[src/rtl/img_proc_pkg.sv]
// Shared types and default widths for the multi-lane pixel processing engine.
//   proc_mode_e  : per-frame point operation selected by slv_mode (6/7 behave as pass)
//   proc_state_e : frame sequencing states of image_proc_lanes
package img_proc_pkg;

    localparam int unsigned DEF_DATA_WIDTH = 32;
    localparam int unsigned DEF_PIX_WIDTH  = 8;
    localparam int unsigned DEF_CNT_WIDTH  = 16;

    typedef enum logic [2:0] {
        MODE_PASS  = 3'd0,
        MODE_ADD   = 3'd1,
        MODE_SUB   = 3'd2,
        MODE_INV   = 3'd3,
        MODE_THR   = 3'd4,
        MODE_CLAMP = 3'd5
    } proc_mode_e;

    typedef enum logic [1:0] {
        IDLE  = 2'd0,
        RUN   = 2'd1,
        DRAIN = 2'd2,
        DONE  = 2'd3
    } proc_state_e;

endpackage

[src/rtl/pix_lane_op.sv]
// Combinational point operation on a single unsigned pixel lane.
// Ports:
//   mode    : operation select (proc_mode_e encoding; unused codes pass through)
//   pix     : input pixel
//   operand : per-frame operand v
//   result  : processed pixel, saturated to [0, 2^PIX_WIDTH-1]
module pix_lane_op
    import img_proc_pkg::*;
#(
    parameter int unsigned PIX_WIDTH = DEF_PIX_WIDTH
) (
    input  logic [2:0]           mode,
    input  logic [PIX_WIDTH-1:0] pix,
    input  logic [PIX_WIDTH-1:0] operand,
    output logic [PIX_WIDTH-1:0] result
);

    // One extra bit captures the carry used for add saturation.
    logic [PIX_WIDTH:0] sum;

    always_comb begin
        sum    = {1'b0, pix} + {1'b0, operand};
        result = pix;
        case (mode)
            MODE_PASS:  result = pix;
            MODE_ADD:   result = sum[PIX_WIDTH] ? '1 : sum[PIX_WIDTH-1:0];
            MODE_SUB:   result = (pix >= operand) ? (pix - operand) : '0;
            MODE_INV:   result = ~pix;
            MODE_THR:   result = (pix >= operand) ? '1 : '0;
            MODE_CLAMP: result = (pix < operand) ? pix : operand;
            default:    result = pix;
        endcase
    end

endmodule

[src/rtl/image_proc_lanes.sv]
// Multi-lane pixel processing engine. Each slave word is split into
// NUM_PIX = DATA_WIDTH/PIX_WIDTH lanes, processed by a per-frame point
// operation and written to the output FIFO through a 2-stage stall-able
// pipeline. A frame of frame_words words ends with a one-cycle
// mstr_data_cmplt pulse.
// Ports:
//   clk, rst_n        : clock, asynchronous active-low reset
//   start             : latches slv_mode/slv_proc_val/frame_words when idle
//   slv_mode          : operation select
//   slv_proc_val      : operand applied to every lane
//   frame_words       : number of words in the frame (0 = empty frame)
//   slv_data_valid    : slave word valid
//   slv_data          : slave word, lane i = bits [i*PIX_WIDTH +: PIX_WIDTH]
//   slv_data_ready    : slave word accepted when valid && ready
//   fifo_full         : output FIFO full
//   wr                : output FIFO write strobe
//   data_out          : processed word
//   mstr_data_cmplt   : frame-complete pulse
//   busy              : high whenever not idle
module image_proc_lanes
    import img_proc_pkg::*;
#(
    parameter int unsigned DATA_WIDTH = DEF_DATA_WIDTH,
    parameter int unsigned PIX_WIDTH  = DEF_PIX_WIDTH,
    parameter int unsigned CNT_WIDTH  = DEF_CNT_WIDTH
) (
    input  logic                  clk,
    input  logic                  rst_n,
    input  logic                  start,
    input  logic [2:0]            slv_mode,
    input  logic [PIX_WIDTH-1:0]  slv_proc_val,
    input  logic [CNT_WIDTH-1:0]  frame_words,
    input  logic                  slv_data_valid,
    input  logic [DATA_WIDTH-1:0] slv_data,
    output logic                  slv_data_ready,
    input  logic                  fifo_full,
    output logic                  wr,
    output logic [DATA_WIDTH-1:0] data_out,
    output logic                  mstr_data_cmplt,
    output logic                  busy
);

    localparam int unsigned NUM_PIX = DATA_WIDTH / PIX_WIDTH;

    proc_state_e           state;
    logic [2:0]            mode_q;
    logic [PIX_WIDTH-1:0]  val_q;
    logic [CNT_WIDTH-1:0]  words_q;
    logic [CNT_WIDTH-1:0]  acc_cnt;
    logic [CNT_WIDTH-1:0]  wr_cnt;

    logic                  v1;
    logic                  v2;
    logic [DATA_WIDTH-1:0] d1;
    logic [DATA_WIDTH-1:0] result;
    logic                  adv1;
    logic                  adv2;
    logic                  accept;

    // Stage 2 drains whenever the FIFO has room; stage 1 moves when stage 2
    // is empty or draining in the same cycle, so a stall release writes and
    // shifts at once.
    always_comb begin
        adv2           = !v2 || !fifo_full;
        adv1           = !v1 || adv2;
        wr             = v2 && !fifo_full;
        slv_data_ready = (state == RUN) && (acc_cnt < words_q) && adv1;
        accept         = slv_data_valid && slv_data_ready;
    end

    for (genvar i = 0; i < NUM_PIX; i++) begin : g_lane
        pix_lane_op #(
            .PIX_WIDTH (PIX_WIDTH)
        ) u_op (
            .mode    (mode_q),
            .pix     (d1[i*PIX_WIDTH +: PIX_WIDTH]),
            .operand (val_q),
            .result  (result[i*PIX_WIDTH +: PIX_WIDTH])
        );
    end

    // Frame sequencing, counters and registered status outputs.
    always_ff @(posedge clk or negedge rst_n) begin
        if (!rst_n) begin
            state           <= IDLE;
            mode_q          <= '0;
            val_q           <= '0;
            words_q         <= '0;
            acc_cnt         <= '0;
            wr_cnt          <= '0;
            busy            <= 1'b0;
            mstr_data_cmplt <= 1'b0;
        end else begin
            mstr_data_cmplt <= 1'b0;
            if (accept) acc_cnt <= acc_cnt + 1'b1;
            if (wr)     wr_cnt  <= wr_cnt + 1'b1;
            case (state)
                IDLE: begin
                    if (start) begin
                        mode_q  <= slv_mode;
                        val_q   <= slv_proc_val;
                        words_q <= frame_words;
                        busy    <= 1'b1;
                        if (frame_words != '0) begin
                            state   <= RUN;
                            acc_cnt <= '0;
                            wr_cnt  <= '0;
                        end else begin
                            state           <= DONE;
                            mstr_data_cmplt <= 1'b1;
                        end
                    end
                end
                RUN: begin
                    if (acc_cnt == words_q) state <= DRAIN;
                end
                DRAIN: begin
                    if (wr_cnt == words_q) begin
                        state           <= DONE;
                        mstr_data_cmplt <= 1'b1;
                    end
                end
                DONE: begin
                    state <= IDLE;
                    busy  <= 1'b0;
                end
                default: state <= IDLE;
            endcase
        end
    end

    // Two-stage datapath; data_out is the stage-2 register and holds while stalled.
    always_ff @(posedge clk or negedge rst_n) begin
        if (!rst_n) begin
            v1       <= 1'b0;
            v2       <= 1'b0;
            d1       <= '0;
            data_out <= '0;
        end else begin
            if (adv1) begin
                v1 <= accept;
                if (accept) d1 <= slv_data;
            end
            if (adv2) begin
                v2 <= v1;
                if (v1) data_out <= result;
            end
        end
    end

endmodule
[config.mk]
export PLATFORM = ihp-sg13g2
export DESIGN_NAME = image_proc_lanes
export DESIGN_NICKNAME = d
export VERILOG_FILES = /design/src/rtl/img_proc_pkg.sv /design/src/rtl/pix_lane_op.sv /design/src/rtl/image_proc_lanes.sv
export SDC_FILE = /design/constraint.sdc
export NUM_CORES = 1
export LEC_CHECK = 0
export BUFFER_PORTS_ARGS = -buffer_cell sg13g2_buf_2
export CORE_MARGIN = 25
export CORE_UTILIZATION = 25
export DETAILED_ROUTE_END_ITERATION = 8
export SYNTH_ARGS = -nofsm -noshare
export SYNTH_HDL_FRONTEND = slang
export SYNTH_HIERARCHICAL = 1
export SYNTH_SLANG_ARGS = --single-unit
[constraint.sdc]
create_clock -name clk -period 4 [get_ports clk]
set_clock_uncertainty 0.15 [all_clocks]
set_input_delay 0.8 -clock clk [delete_from_list [all_inputs] [get_ports clk]]
set_output_delay 0.8 -clock clk [all_outputs]
set_load 0.02 [all_outputs]
# Yosys cells after proc, flatten, opt, wreduce, memory -nomap -nowiden
# Index checks and enable logic that the tools add are counted.
[op_classes]
addsub = 10
mul = 0
n_div = 0
n_lt_le_gt_ge = 9
n_eq_ne = 13
shifts = 0
mux = 39
bitwise_logic = 4
reduce_logical = 17
[op_table]
columns = ["cell", "count"]
rows = [
  ["$pmux 8 s5", 4],
  ["$mux 16", 8],
  ["$mux 8", 16],
  ["$add 8x8->9", 4],
  ["$add 16x1->16 const B", 2],
  ["$eq 16x16->1", 2],
  ["$ge 8x8->1", 4],
  ["$lt 8x8->1", 4],
  ["$not 8->8", 4],
  ["$sub 8x8->8", 4],
  ["$lt 16x16->1", 1],
  ["$reduce_bool 16->1", 1],
  ["$mux 2", 4],
  ["$pmux 2 s4", 1],
  ["$reduce_and 2->1", 4],
  ["$eq 3x2->1 const B", 2],
  ["$eq 3x3->1 const B", 2],
  ["$eq 2x2->1 const B", 2],
  ["$logic_and 1x1->1", 4],
  ["$mux 1", 4],
  ["$ne 2x2->1 const B", 2],
  ["$pmux 1 s2", 2],
  ["$eq 3x1->1 const B", 1],
  ["$logic_not 1->1", 3],
  ["6 further kinds", 7],
]
[word_totals]
regBits = 129
latch_bits = 0
ram_bits = 0
romBits = 0
inputBits = 64
output_inout_bits = 36
word_cells = 104
memories = 0

# Longest topological paths before layout
# Gate-level depths: netlist (run 1).
[logic_depth]
ltp_word = 9
ltp_mapped = 10
mapped_depth_nobuf = 8

# By module
# Netlist (run 1), hierarchy kept.
[modules_own_cells]
columns = ["module", "n_inst", "cells_per_inst", "area_per_inst_um2", "seq_area_each_um2"]
rows = [
  ["image_proc_lanes", 1, 508, 10895.4, 6319.6],
  ["pix_lane_op", 4, 248, 2354.8, 0.0],
]

# Worst setup path before layout (run 1)
# Ideal clock, no wire load.
[synth_timing]
kind = "input-to-output"
startpoint = "input port fifo_full"
endpoint = "output port slv_data_ready"
arrival_ns = 1.347
path_slack_ns = 1.703
cell_stages = 5
path_buffers = 0
cell_sequence = "nand3_1 nand2b_1 or2_1 or4_1 inv_1"
[synth_between]
elab_chain_cells = 4
[synth_lines]
columns = ["element", "line", "source"]
rows = [
  ["start, declared", "image_proc_lanes.sv:36", "input logic fifo_full,"],
  ["$logic_not 1->1", "image_proc_lanes.sv:64", "adv2 = !v2 || !fifo_full;"],
  ["$logic_or 1x1->1", "image_proc_lanes.sv:64", ""],
  ["$logic_or 1x1->1", "image_proc_lanes.sv:65", "adv1 = !v1 || adv2;"],
  ["$logic_and 1x1->1", "image_proc_lanes.sv:67", "slv_data_ready = (state == RUN) && (acc_cnt < words_q) && adv1;"],
  ["end, declared", "image_proc_lanes.sv:35", "output logic slv_data_ready,"],
]
# Every way passes these cells.

# Final worst setup path (run 1)
[layout_timing]
startpoint = "register words_q[8]"
endpoint = "output port slv_data_ready"
[layout_between]
elab_chain_cells = 3
[layout_lines]
columns = ["element", "line", "source"]
rows = [
  ["start, declared", "image_proc_lanes.sv:48", "logic [CNT_WIDTH-1:0] words_q;"],
  ["start signal, assigned", "image_proc_lanes.sv:102", "words_q <= frame_words;"],
  ["$lt 16x16->1", "image_proc_lanes.sv:67", ""],
  ["$logic_and 1x1->1 (2 in series)", "image_proc_lanes.sv:67", ""],
]
# Every way passes these cells.

==> flow_metrics.tcl, run 1 <==
set metrics [dict create \
    outcome "finished, violations left" \
    violations "max-fanout violations" \
    drc_errors 0 \
    drv_fanout 1 \
    netlist_instances 1500 \
    fmax_mhz 379.8 \
    rrSetupSlack_ns 1.45 \
    yosysWarnings 7 \
    start_util 0.2522 \
    cp.arrival_ns 1.68 \
    insertion_delay_ns 0.29 \
    power_density_nw_per_um2 403.4 \
    synth.mux.area_fraction 0.09289 \
    fin_setup_tns_ns 0 \
    reg2reg_depth 10 \
    syn_area_sq_um 20320 \
    first_global_vias 11400 \
    wirelength_mm 51.69 \
    period_needed_ns 2.633 \
    overflow 0 \
    core_sq_um 80560 \
    ctsHoldBuffers 0 \
    grt_max_degree 17 \
    synthTopCellsByArea "dfrbpq_1 (31%), mux2_1 (9.3%), o21ai_1 (7.8%)" \
    synth_comb_area_leader "simple AND/OR/NAND/NOR gates" \
    cap_violations 0 \
    numCtsBuffers 49 \
    synth_xor_area_frac 0.05859 \
    postPlaceCellArea_sq_um 21290 \
    synthFlopType "dfrbpq_1" \
    clock-root-buffer "buf_16" \
    layout.cells.non_filler 1718 \
    finalSetupViolations 0 \
    slew_headroom 0.8409 \
    n_tap_cell 0 \
    finalNetCount 1783 \
    gp_congestion 0.5207 \
    hp-start "v1$_DFFE_PN0P_" \
    worstSetupEndpointType "output port" \
    power.static_leakage_uw 3.697 \
    critPathMaxFanout 4 \
    ioPinCount 100 \
    die-area_sq_um 112300 \
    wire_per_inst_um 30.09 \
    drtAntennaViolNets 0 \
    yosysSeqAreaShare 0.3111 \
    worstReg2RegEnd "data_out[29]$_DFFE_PN0P_" \
    drt_first_pass_iters 5 \
    whs_endpoint "v2$_DFFE_PN0P_" \
    ir_worst_vdd_uv 14950 \
    rsz0062_at_grt "no" \
    hold_viol 0 \
    syn_nets 1564 \
    synth_common_cells "o21ai_1 (175), nand2_1 (141), nor2_1 (136), dfrbpq_1 (129), a21oi_1 (123)" \
    synth_top_area_cell "dfrbpq_1" \
    die_y_um 335.1 \
    avgSynthCellArea_sq_um 13.54 \
    clkTransAtPathRegs_ns 0.02 \
    n_fill_cell 5440 \
    worstSetupPathType "reg -> out" \
    drv_slew 0 \
    tritoncts "built" \
    cts.repair.resized 0 \
    synth_cell_types 36 \
    ys_ff_latch 129 \
    layout-drive-gt1-share 0.09895 \
    drtIter0Drc 896 \
    std_cell_rows 75 \
    die_w_um 335.1 \
    yosysMostFrequentCell "o21ai_1" \
    r2r_start "val_q[0]$_DFFE_PN0P_" \
    areaGrowthSynthToFinish_pct 15.78 \
    critPathLaunchType "flip-flop" \
    clkSinkCount 129 \
    grt_pass1_wl_mm 79.32 \
    viasPerCell 6.829 \
    hold_depth 1 \
    holdCritPathClass "reg -> reg" \
    synth_compound_area_frac 0.1820 \
    design_area_sq_um 23520 \
    cp.required_ns 3.05 \
    antenna_found_initial 0 \
    cts_buffer_depth 3 \
    h-tree-depth 5 \
    cts_setup_buffers 0 \
    via_count 11730 \
    tightestPinTransition_ns 0.3990 \
    n_antenna_cell 0 \
    yosys.area_share.simple 0.2845 \
    dpl.hpwl_mm 41.58 \
    netlist.area_leader.share 0.3111 \
    dp.cells 1668 \
    portBuffers 99 \
    grtUsageTotal 0.05941 \
    post-route-period-util 0.6582 \
]
==> routing by layer <==
metal,GRT usage,routed length (um)
Metal3,0.09696,23590
Metal2,0.1437,25540
Metal4,0.001667,2523
Metal5,0,38
==> sequential cells by signal, summed over array words and instances (netlist names) <==
name and cells:
mstr_data_cmplt 1, wr_cnt 16, words_q 16, v1 1, data_out 32, acc_cnt 16, v2 1, state 2
busy 1, val_q 8, d1 32, mode_q 3
==> worst max path at each step <==
stage	from	endpoint	slack (ns)
detailed placement	fifo_full	d1[6]$_DFFE_PN0P_	1.43
global route	val_q[0]$_DFFE_PN0P_	data_out[29]$_DFFE_PN0P_	1.19
global placement	start	val_q[6]$_DFFE_PN0P_	1.46
CTS	words_q[8]$_DFFE_PN0P_	slv_data_ready	1.34
floorplan	fifo_full	slv_data_ready	1.70
finish	words_q[8]$_DFFE_PN0P_	slv_data_ready	1.37
==> metrics by stage <==
stage          worst slack [ns]  hold WS [ns]    util  power, uW
2_1_floorplan             1.703        0.1234       -       5925
3_3_place_gp              1.457        0.1398  0.2643       6956
3_5_place_dp              1.431        0.1457  0.2643       7058
4_1_cts                   1.343        0.1514  0.2920       9489
5_1_grt                   1.190        0.1675  0.2920      10100
6_report                  1.367        0.1549  0.2920       9488
==> power by group <==
part | internal (uW) | switching, uW
sequential | 2350 | 339
clock | 1770 | 611
combinational | 1750 | 2660
total | 5880 | 3610
==> cells by family (layout without fill, tap and decap cells) <==
kind of cell | Yosys count | count (layout)
AO/OA/AOI/OAI | 376 | 376
XOR/XNOR | 82 | 82
buffers and inverters | 159 | 377
flip-flops | 129 | 129
multiplexers | 104 | 104
AND/OR/NAND/NOR | 650 | 650
==> worst max-delay path, stage by stage (launching register included) <==
cell and delay [ns]:
dfrbpq_1 0.25, xnor2_1 0.13, nand4_1 0.20, nor4_1 0.33, and3_1 0.20, or4_1 0.13, inv_1 0.05, buf_2 0.10
==> cells in the final DEF, fill, tap and decap left out <==
cell type / n
a21o_1: 18
a21oi_1: 123
a221oi_1: 31
a22oi_1: 29
and2_1: 21
and3_1: 9
and4_1: 6
and4_2: 1
buf_1: 147
buf_16: 49
buf_2: 101
dfrbpq_1: 129
inv_1: 76
inv_2: 4
mux2_1: 104
nand2_1: 141
nand2b_1: 65
nand3_1: 60
nand3b_1: 5
nand4_1: 56
nor2_1: 136
nor2_2: 1
nor2b_1: 45
nor2b_2: 9
nor3_1: 42
nor3_2: 4
nor4_1: 9
nor4_2: 1
o21ai_1: 175
or2_1: 14
or3_1: 20
or4_1: 5
xnor2_1: 75
xor2_1: 7
==> cell type report <==
type / instances / area, sq um / area share
clock buffer: 49 / 2223 / 0.09449
timing repair buffer: 248 / 1983 / 0.08431
inverter: 79 / 437.3 / 0.01859
sequential: 129 / 6320 / 0.2687
multi-input combinational: 1212 / 12550 / 0.5337
clock inverter: 1 / 5.443 / 0.0002314
(Power assumes the default switching activity.)
==> run 2: changes to the inputs <==
Clock period 4 ns to 2.6 ns, I/O delays scaled along.
==> run 2 against run 1 <==
  * The run still ends with max-fanout violations unresolved
  * Utilization grew 0.14 points
  * Count of clock-buffer cells in the layout unchanged
  * Worst hold slack got worse by 0.0037 ns
  * Register-to-register slack got worse by 1.1 ns
  * Sequential share of layout area down 0.13 points
  * Global-route usage about the same
  * Design area is 0.49% higher
  * Via count is 0.77% higher
  * Sequential power up 56%
  * Wire length is 1.3% higher
==> flow_metrics.tcl, run 2 (synthesis gave the netlist of run 1 again) <==
set metrics [dict create \
    critPathMaxFanout 8 \
    finalNetCount 1794 \
    slew_headroom 0.8471 \
    n_tap_cell 0 \
    period_needed_ns 2.313 \
    grt_max_degree 17 \
    via_count 11820 \
    drc_errors 0 \
    wire_per_inst_um 30.30 \
    gp_congestion 0.5215 \
    cts.repair.resized 0 \
    critPathLaunchType "flip-flop" \
    clkTransAtPathRegs_ns 0.02 \
    violations "max-fanout violations" \
    die_y_um 335.1 \
    cp.arrival_ns 1.64 \
    final_cell_mix "o21ai_1 (175), buf_1 (148), nand2_1 (141)" \
    first_global_vias 11410 \
    cts_buffer_depth 3 \
    cap_violations 0 \
    die_w_um 335.1 \
    post-route-period-util 0.8897 \
    reg_top3 "d1 (32), data_out (32)" \
    worstSetupEndpointType "output port" \
    slowest_delay_ns 0.32 \
    drtAntennaViolNets 0 \
    drv_slew 0 \
    wirelength_mm 52.38 \
    drt_first_pass_iters 5 \
    critPathTopFamily "simple AND/OR/NAND/NOR gates" \
    viasPerCell 6.838 \
    cp_cell_sequence "xnor2_1, nand3_1, nor4_1, and3_1, or4_1, inv_1, buf_2" \
    rsz0062_at_grt "no" \
    overflow 0 \
    final_common_cell "o21ai_1" \
    fmax_mhz 432.3 \
    core_sq_um 80560 \
    start_util 0.2522 \
    drv_fanout 1 \
    drtIter0Drc 897 \
    layout-drive-gt1-share 0.1041 \
    tightestPinTransition_ns 0.3833 \
    clock-root-buffer "buf_16" \
    areaGrowthSynthToFinish_pct 16.34 \
    die-area_sq_um 112300 \
    finalSetupViolations 0 \
    slowest_stage "nor4_1" \
    fin_setup_tns_ns 0 \
    clkSinkCount 129 \
    insertion_delay_ns 0.29 \
    worstSetupPathType "reg -> out" \
    hold_viol 0 \
    design_area_sq_um 23640 \
    power_density_nw_per_um2 620.5 \
    numCtsBuffers 49 \
    cp.required_ns 1.93 \
    ioPinCount 100 \
    postPlaceCellArea_sq_um 21410 \
    std_cell_rows 75 \
    holdCritPathClass "reg -> reg" \
    antenna_found_initial 0 \
    power.static_leakage_uw 3.693 \
    outcome "finished, violations left" \
    rrSetupSlack_ns 0.33 \
    ir_worst_vdd_uv 8088 \
    tritoncts "built" \
    crit_buf_inv 2 \
    ctsHoldBuffers 0 \
    n_antenna_cell 0 \
    h-tree-depth 5 \
    grt_pass1_wl_mm 78.82 \
    portBuffers 99 \
    grtUsageTotal 0.05973 \
    dpl.hpwl_mm 41.88 \
    cts_setup_buffers 0 \
]
-- run 2: cell types whose count changed in the layout (fill, tap and decap cells not counted) --
cell	delta
buf_1	+1
buf_2	+7
buf_4	+3
-- run 2: final cells by class --
class / instances / area (sq um)
Inverter: 79 / 437.3
Sequential cell: 129 / 6320
Clock buffer: 49 / 2223
Timing Repair Buffer: 259 / 2097
Multi-Input combinational cell: 1212 / 12550
Clock inverter: 1 / 5.443
Fill cell: 5417 / 56920
-- run 2: stage by stage --
step | cells | setup WS [ns] | hold WS (ns) | utilization | power (uW)
floorplan | 1500 | 0.6384 | 0.1234 | - | 9116
global placement | 1679 | 0.4303 | 0.1354 | 0.2657 | 10740
detailed placement | 1679 | 0.3696 | 0.1420 | 0.2657 | 10890
CTS | 1729 | 0.2914 | 0.1577 | 0.2934 | 14640
global route | 1729 | 0.1504 | 0.1738 | 0.2934 | 15590
finish | 1729 | 0.2867 | 0.1512 | 0.2934 | 14670
-- run 2: path summary, 6_finish.rpt --
kind,start,endpoint,depth (start not counted)
min in group asynchronous,rst_n,words_q[4]$_DFFE_PN0P_,2
worst max-delay path,acc_cnt[14]$_DFF_PN0_,slv_data_ready,7
max in group asynchronous,rst_n,d1[24]$_DFFE_PN0P_,3
worst min register to register,v1$_DFFE_PN0P_,v2$_DFFE_PN0P_,1
worst max register to register,val_q[1]$_DFFE_PN0P_,data_out[21]$_DFFE_PN0P_,10
worst min-delay path,v1$_DFFE_PN0P_,v2$_DFFE_PN0P_,1
-- run 2: power breakdown --
group | switching, uW | internal, uW
combinational | 4050 | 2740
clock | 949 | 2730
sequential | 573 | 3620
total | 5580 | 9080
-- run 2: metal layers --
layer | routed length (um) | up-vias | GRT usage | part of all wire
Metal1 | - | 5847 | - | -
Metal4 | 2903 | 9 | 0.002386 | 0.055
Metal3 | 23960 | 514 | 0.09996 | 0.46
Metal2 | 25470 | 5453 | 0.1406 | 0.49
Metal5 | 50 | - | 0 | 0.00095
-- run 2: worst register-to-register path, stage by stage, from the launching register on --
cell and delay, ns:
dfrbpq_1 0.21, buf_1 0.15, buf_1 0.19, nor2b_2 0.16, a221oi_1 0.07, a221oi_1 0.37, o21ai_1 0.22, buf_1 0.19
a221oi_1 0.17, nand4_1 0.14, mux2_1 0.15
==> run 3: changes to the inputs <==
Settings changed: GPL_TIMING_DRIVEN from default to 0, SLEW_MARGIN from default to 25, SYNTH_HIERARCHICAL 1 to default.
==> run 3 against run 2 <==
  * The run still ends with max-fanout violations unresolved
  * Count of clock-buffer cells in the layout did not move
  * Combinational power increased by 2%
  * Sequential share of layout area is 1.6 points higher
  * Wire length rose by 22%
  * Die area down 5.6%
  * Synthesized area down 6.6%
  * Worst setup slack got worse by 0.27 ns
  * Utilization increased by 0.48 points
  * Sequential cell count did not move
  * Worst hold slack worse by 0.0079 ns
  * Critical endpoint is now data_out[11]$_DFFE_PN0P_
==> flow_metrics.tcl, run 3 <==
set metrics [dict create \
    grt_pass1_wl_mm 91.85 \
    power_frac_comb 0.517 \
    worstSetupEndpointType "flip-flop" \
    n_antenna_cell 0 \
    insertion_delay_ns 0.39 \
    viasPerCell 7.119 \
    yosysWarnings 1 \
    holdCritPathClass "reg -> reg" \
    grtUsageTotal 0.07689 \
    final_cell_mix "buf_1 (184), o21ai_1 (168), nand2_1 (158)" \
    power.static_leakage_uw 3.385 \
    rsz0062_at_grt "no" \
    cap_violations 0 \
    hold_viol 0 \
    first_global_vias 11770 \
    synth_cell_types 37 \
    grt_max_degree 17 \
    post-route-period-util 0.9938 \
    antenna_found_initial 0 \
    ctsHoldBuffers 0 \
    dp.cells 1648 \
    holdWs_ns 0.1433 \
    finalNetCount 1769 \
    yosysSeqAreaShare 0.3330 \
    clock-root-buffer "buf_8" \
    yosysMostFrequentCell "o21ai_1" \
    finalSetupViolations 0 \
    ys_ff_latch 129 \
    dpl.hpwl_mm 52.46 \
    drv_fanout 1 \
    drtAntennaViolNets 0 \
    die-area_sq_um 106000 \
    start_util 0.2536 \
    synth_common_cells "o21ai_1 (168), nand2_1 (158), nor2_1 (136), dfrbpq_1 (129), a21oi_1 (90)" \
    tritoncts "built" \
    syn_area_sq_um 18980 \
    netlist.area_leader.share 0.3330 \
    areaGrowthSynthToFinish_pct 17.61 \
    numCtsBuffers 49 \
    drt_first_pass_iters 5 \
    power_density_nw_per_um2 600.6 \
    cp.required_ns 2.70 \
    clkPwrFrac 0.196 \
    fmax_mhz 387.0 \
    synthTopCellsByArea "dfrbpq_1 (33%), o21ai_1 (8.0%), nand2_1 (6.0%)" \
    gp_congestion 0.5692 \
    syn_nets 1496 \
    drc_errors 0 \
    std_cell_rows 72 \
    reg_top3 "d1 (32), data_out (32)" \
    ir_worst_vdd_uv 10470 \
    core_sq_um 74850 \
    via_count 12130 \
    outcome "finished, violations left" \
    critPathLaunchType "flip-flop" \
    avgSynthCellArea_sq_um 13.26 \
    violations "max-fanout violations" \
    overflow 0 \
    synth_top_area_cell "dfrbpq_1" \
    layout-drive-gt1-share 0.1444 \
    seqPwrFrac 0.287 \
    drv_slew 0 \
    slew_headroom 0.8169 \
    cts_buffer_depth 3 \
    wirelength_mm 64.08 \
    clkSinkCount 129 \
    critPathMaxFanout 8 \
    n_tap_cell 0 \
    cp.arrival_ns 2.68 \
    die_y_um 325.6 \
    drtIter0Drc 1247 \
    ioPinCount 100 \
    netlist_instances 1432 \
    tightestPinTransition_ns 0.4591 \
    p_int_uw 7902 \
    layout.cells.non_filler 1704 \
    period_needed_ns 2.584 \
    final_common_cell "buf_1" \
    worstSetupPathType "reg -> reg" \
    swShare 0.4104 \
    portBuffers 99 \
    p_switching_uw 5502 \
    wire_per_inst_um 37.61 \
    die_w_um 325.6 \
    synthFlopType "dfrbpq_1" \
    h-tree-depth 5 \
    clkTransAtPathRegs_ns 0.03 \
]
## run 3: changes by cell type after synthesis, moves of 11 or more
| cell | delta |
|---|---|
| a21o_1 | +11 |
| a21oi_1 | -33 |
| a22oi_1 | +20 |
| buf_1 | +19 |
| buf_2 | +35 |
| buf_4 | +11 |
| mux2_1 | -54 |
| nand2_1 | +17 |
| nand2b_1 | -31 |
| nand3_1 | -16 |
| nand4_1 | -39 |
| nor2b_1 | -14 |
| nor4_1 | +11 |
| xor2_1 | +16 |
## run 3: repair_timing
action / CTS / global route
setup endpoints to repair: 7 / 17
pin swaps: 2 / 4
gates resized for setup: 2 / 9
hold endpoints to repair: 0 / 0
setup buffers: 2 / 4
## run 3: worst max-delay path: stages, from the launching register on
cell,delay (ns)
dfrbpq_1,0.18
buf_2,0.13
inv_2,0.08
buf_1,0.21
nor2_1,0.37
nand2_1,0.17
buf_2,0.14
buf_1,0.20
buf_2,0.15
buf_1,0.20
nor4_1,0.25
nor4_1,0.12
a22oi_1,0.10
## run 3: layout make-up
class / instances / area, sq um
buffer: 134 / 1274
clock buffer: 49 / 1504
clock inverter: 1 / 5.443
fill: 5113 / 52530
inverter: 87 / 495.3
multi-input combinational: 1082 / 10920
sequential: 129 / 6320
timing repair buffer: 222 / 1809
## run 3: power by group through the flow
stage / sequential [uW] / combinational [uW] / clock, uW
after detailed placement: 3860 / 6600 / 0
after floorplan: 3900 / 4210 / 0
after global routing: 3890 / 7360 / 2730
after global placement: 3850 / 6160 / 0
final: 3840 / 6940 / 2630
after CTS: 3840 / 6640 / 2630
## run 3: worst paths after layout
check | start | depth (start not counted) | endpoint | slack, ns
min | data_out[24]$_DFFE_PN0P_ | 2 | data_out[24]$_DFFE_PN0P_ | 0.14
max in group asynchronous | rst_n | 4 | data_out[10]$_DFFE_PN0P_ | 1.19
max reg2reg | mode_q[1]$_DFFE_PN0P_ | 12 | data_out[11]$_DFFE_PN0P_ | 0.02
min reg2reg | data_out[24]$_DFFE_PN0P_ | 2 | data_out[24]$_DFFE_PN0P_ | 0.14
min in group asynchronous | rst_n | 2 | wr_cnt[1]$_DFF_PN0_ | 0.39
max | mode_q[1]$_DFFE_PN0P_ | 12 | data_out[11]$_DFFE_PN0P_ | 0.02
## run 3: per-layer routing
layer | up-vias | GRT usage | share of wire | routed length [um]
Metal4 | 97 | 0.01396 | 0.11 | 7322
Metal3 | 896 | 0.1291 | 0.46 | 29190
Metal5 | - | 0.002815 | 0.018 | 1173
Metal1 | 5568 | - | - | -
Metal2 | 5569 | 0.1661 | 0.41 | 26400
## run 3: logic make-up (layout without fill, tap and decap cells)
| logic type | count (synthesis) | after routing | synth area share |
|---|---|---|---|
| buffers and inverters | 221 | 493 | 0.09320 |
| DFF | 129 | 129 | 0.3330 |
| muxes | 50 | 50 | 0.04780 |
| and+or+nand+nor | 563 | 563 | 0.2536 |
| AOI/OAI and AO/OA | 375 | 375 | 0.2006 |
| xor gates and xnor gates | 94 | 94 | 0.07189 |
## run 3: per-stage QoR
step	area [sq um]	power [uW]	utilization	worst slack [ns]	TNS, ns
finish	22320	13410	0.2982	0.01620	0
global route	22320	13980	0.2982	0.008257	0
CTS	22260	13110	0.2973	0.01073	0
detailed placement	20730	10450	0.2769	-0.1456	-0.6056
global placement	19880	10010	0.2656	0.01236	0
floorplan	18980	8114	-	0.4812	0
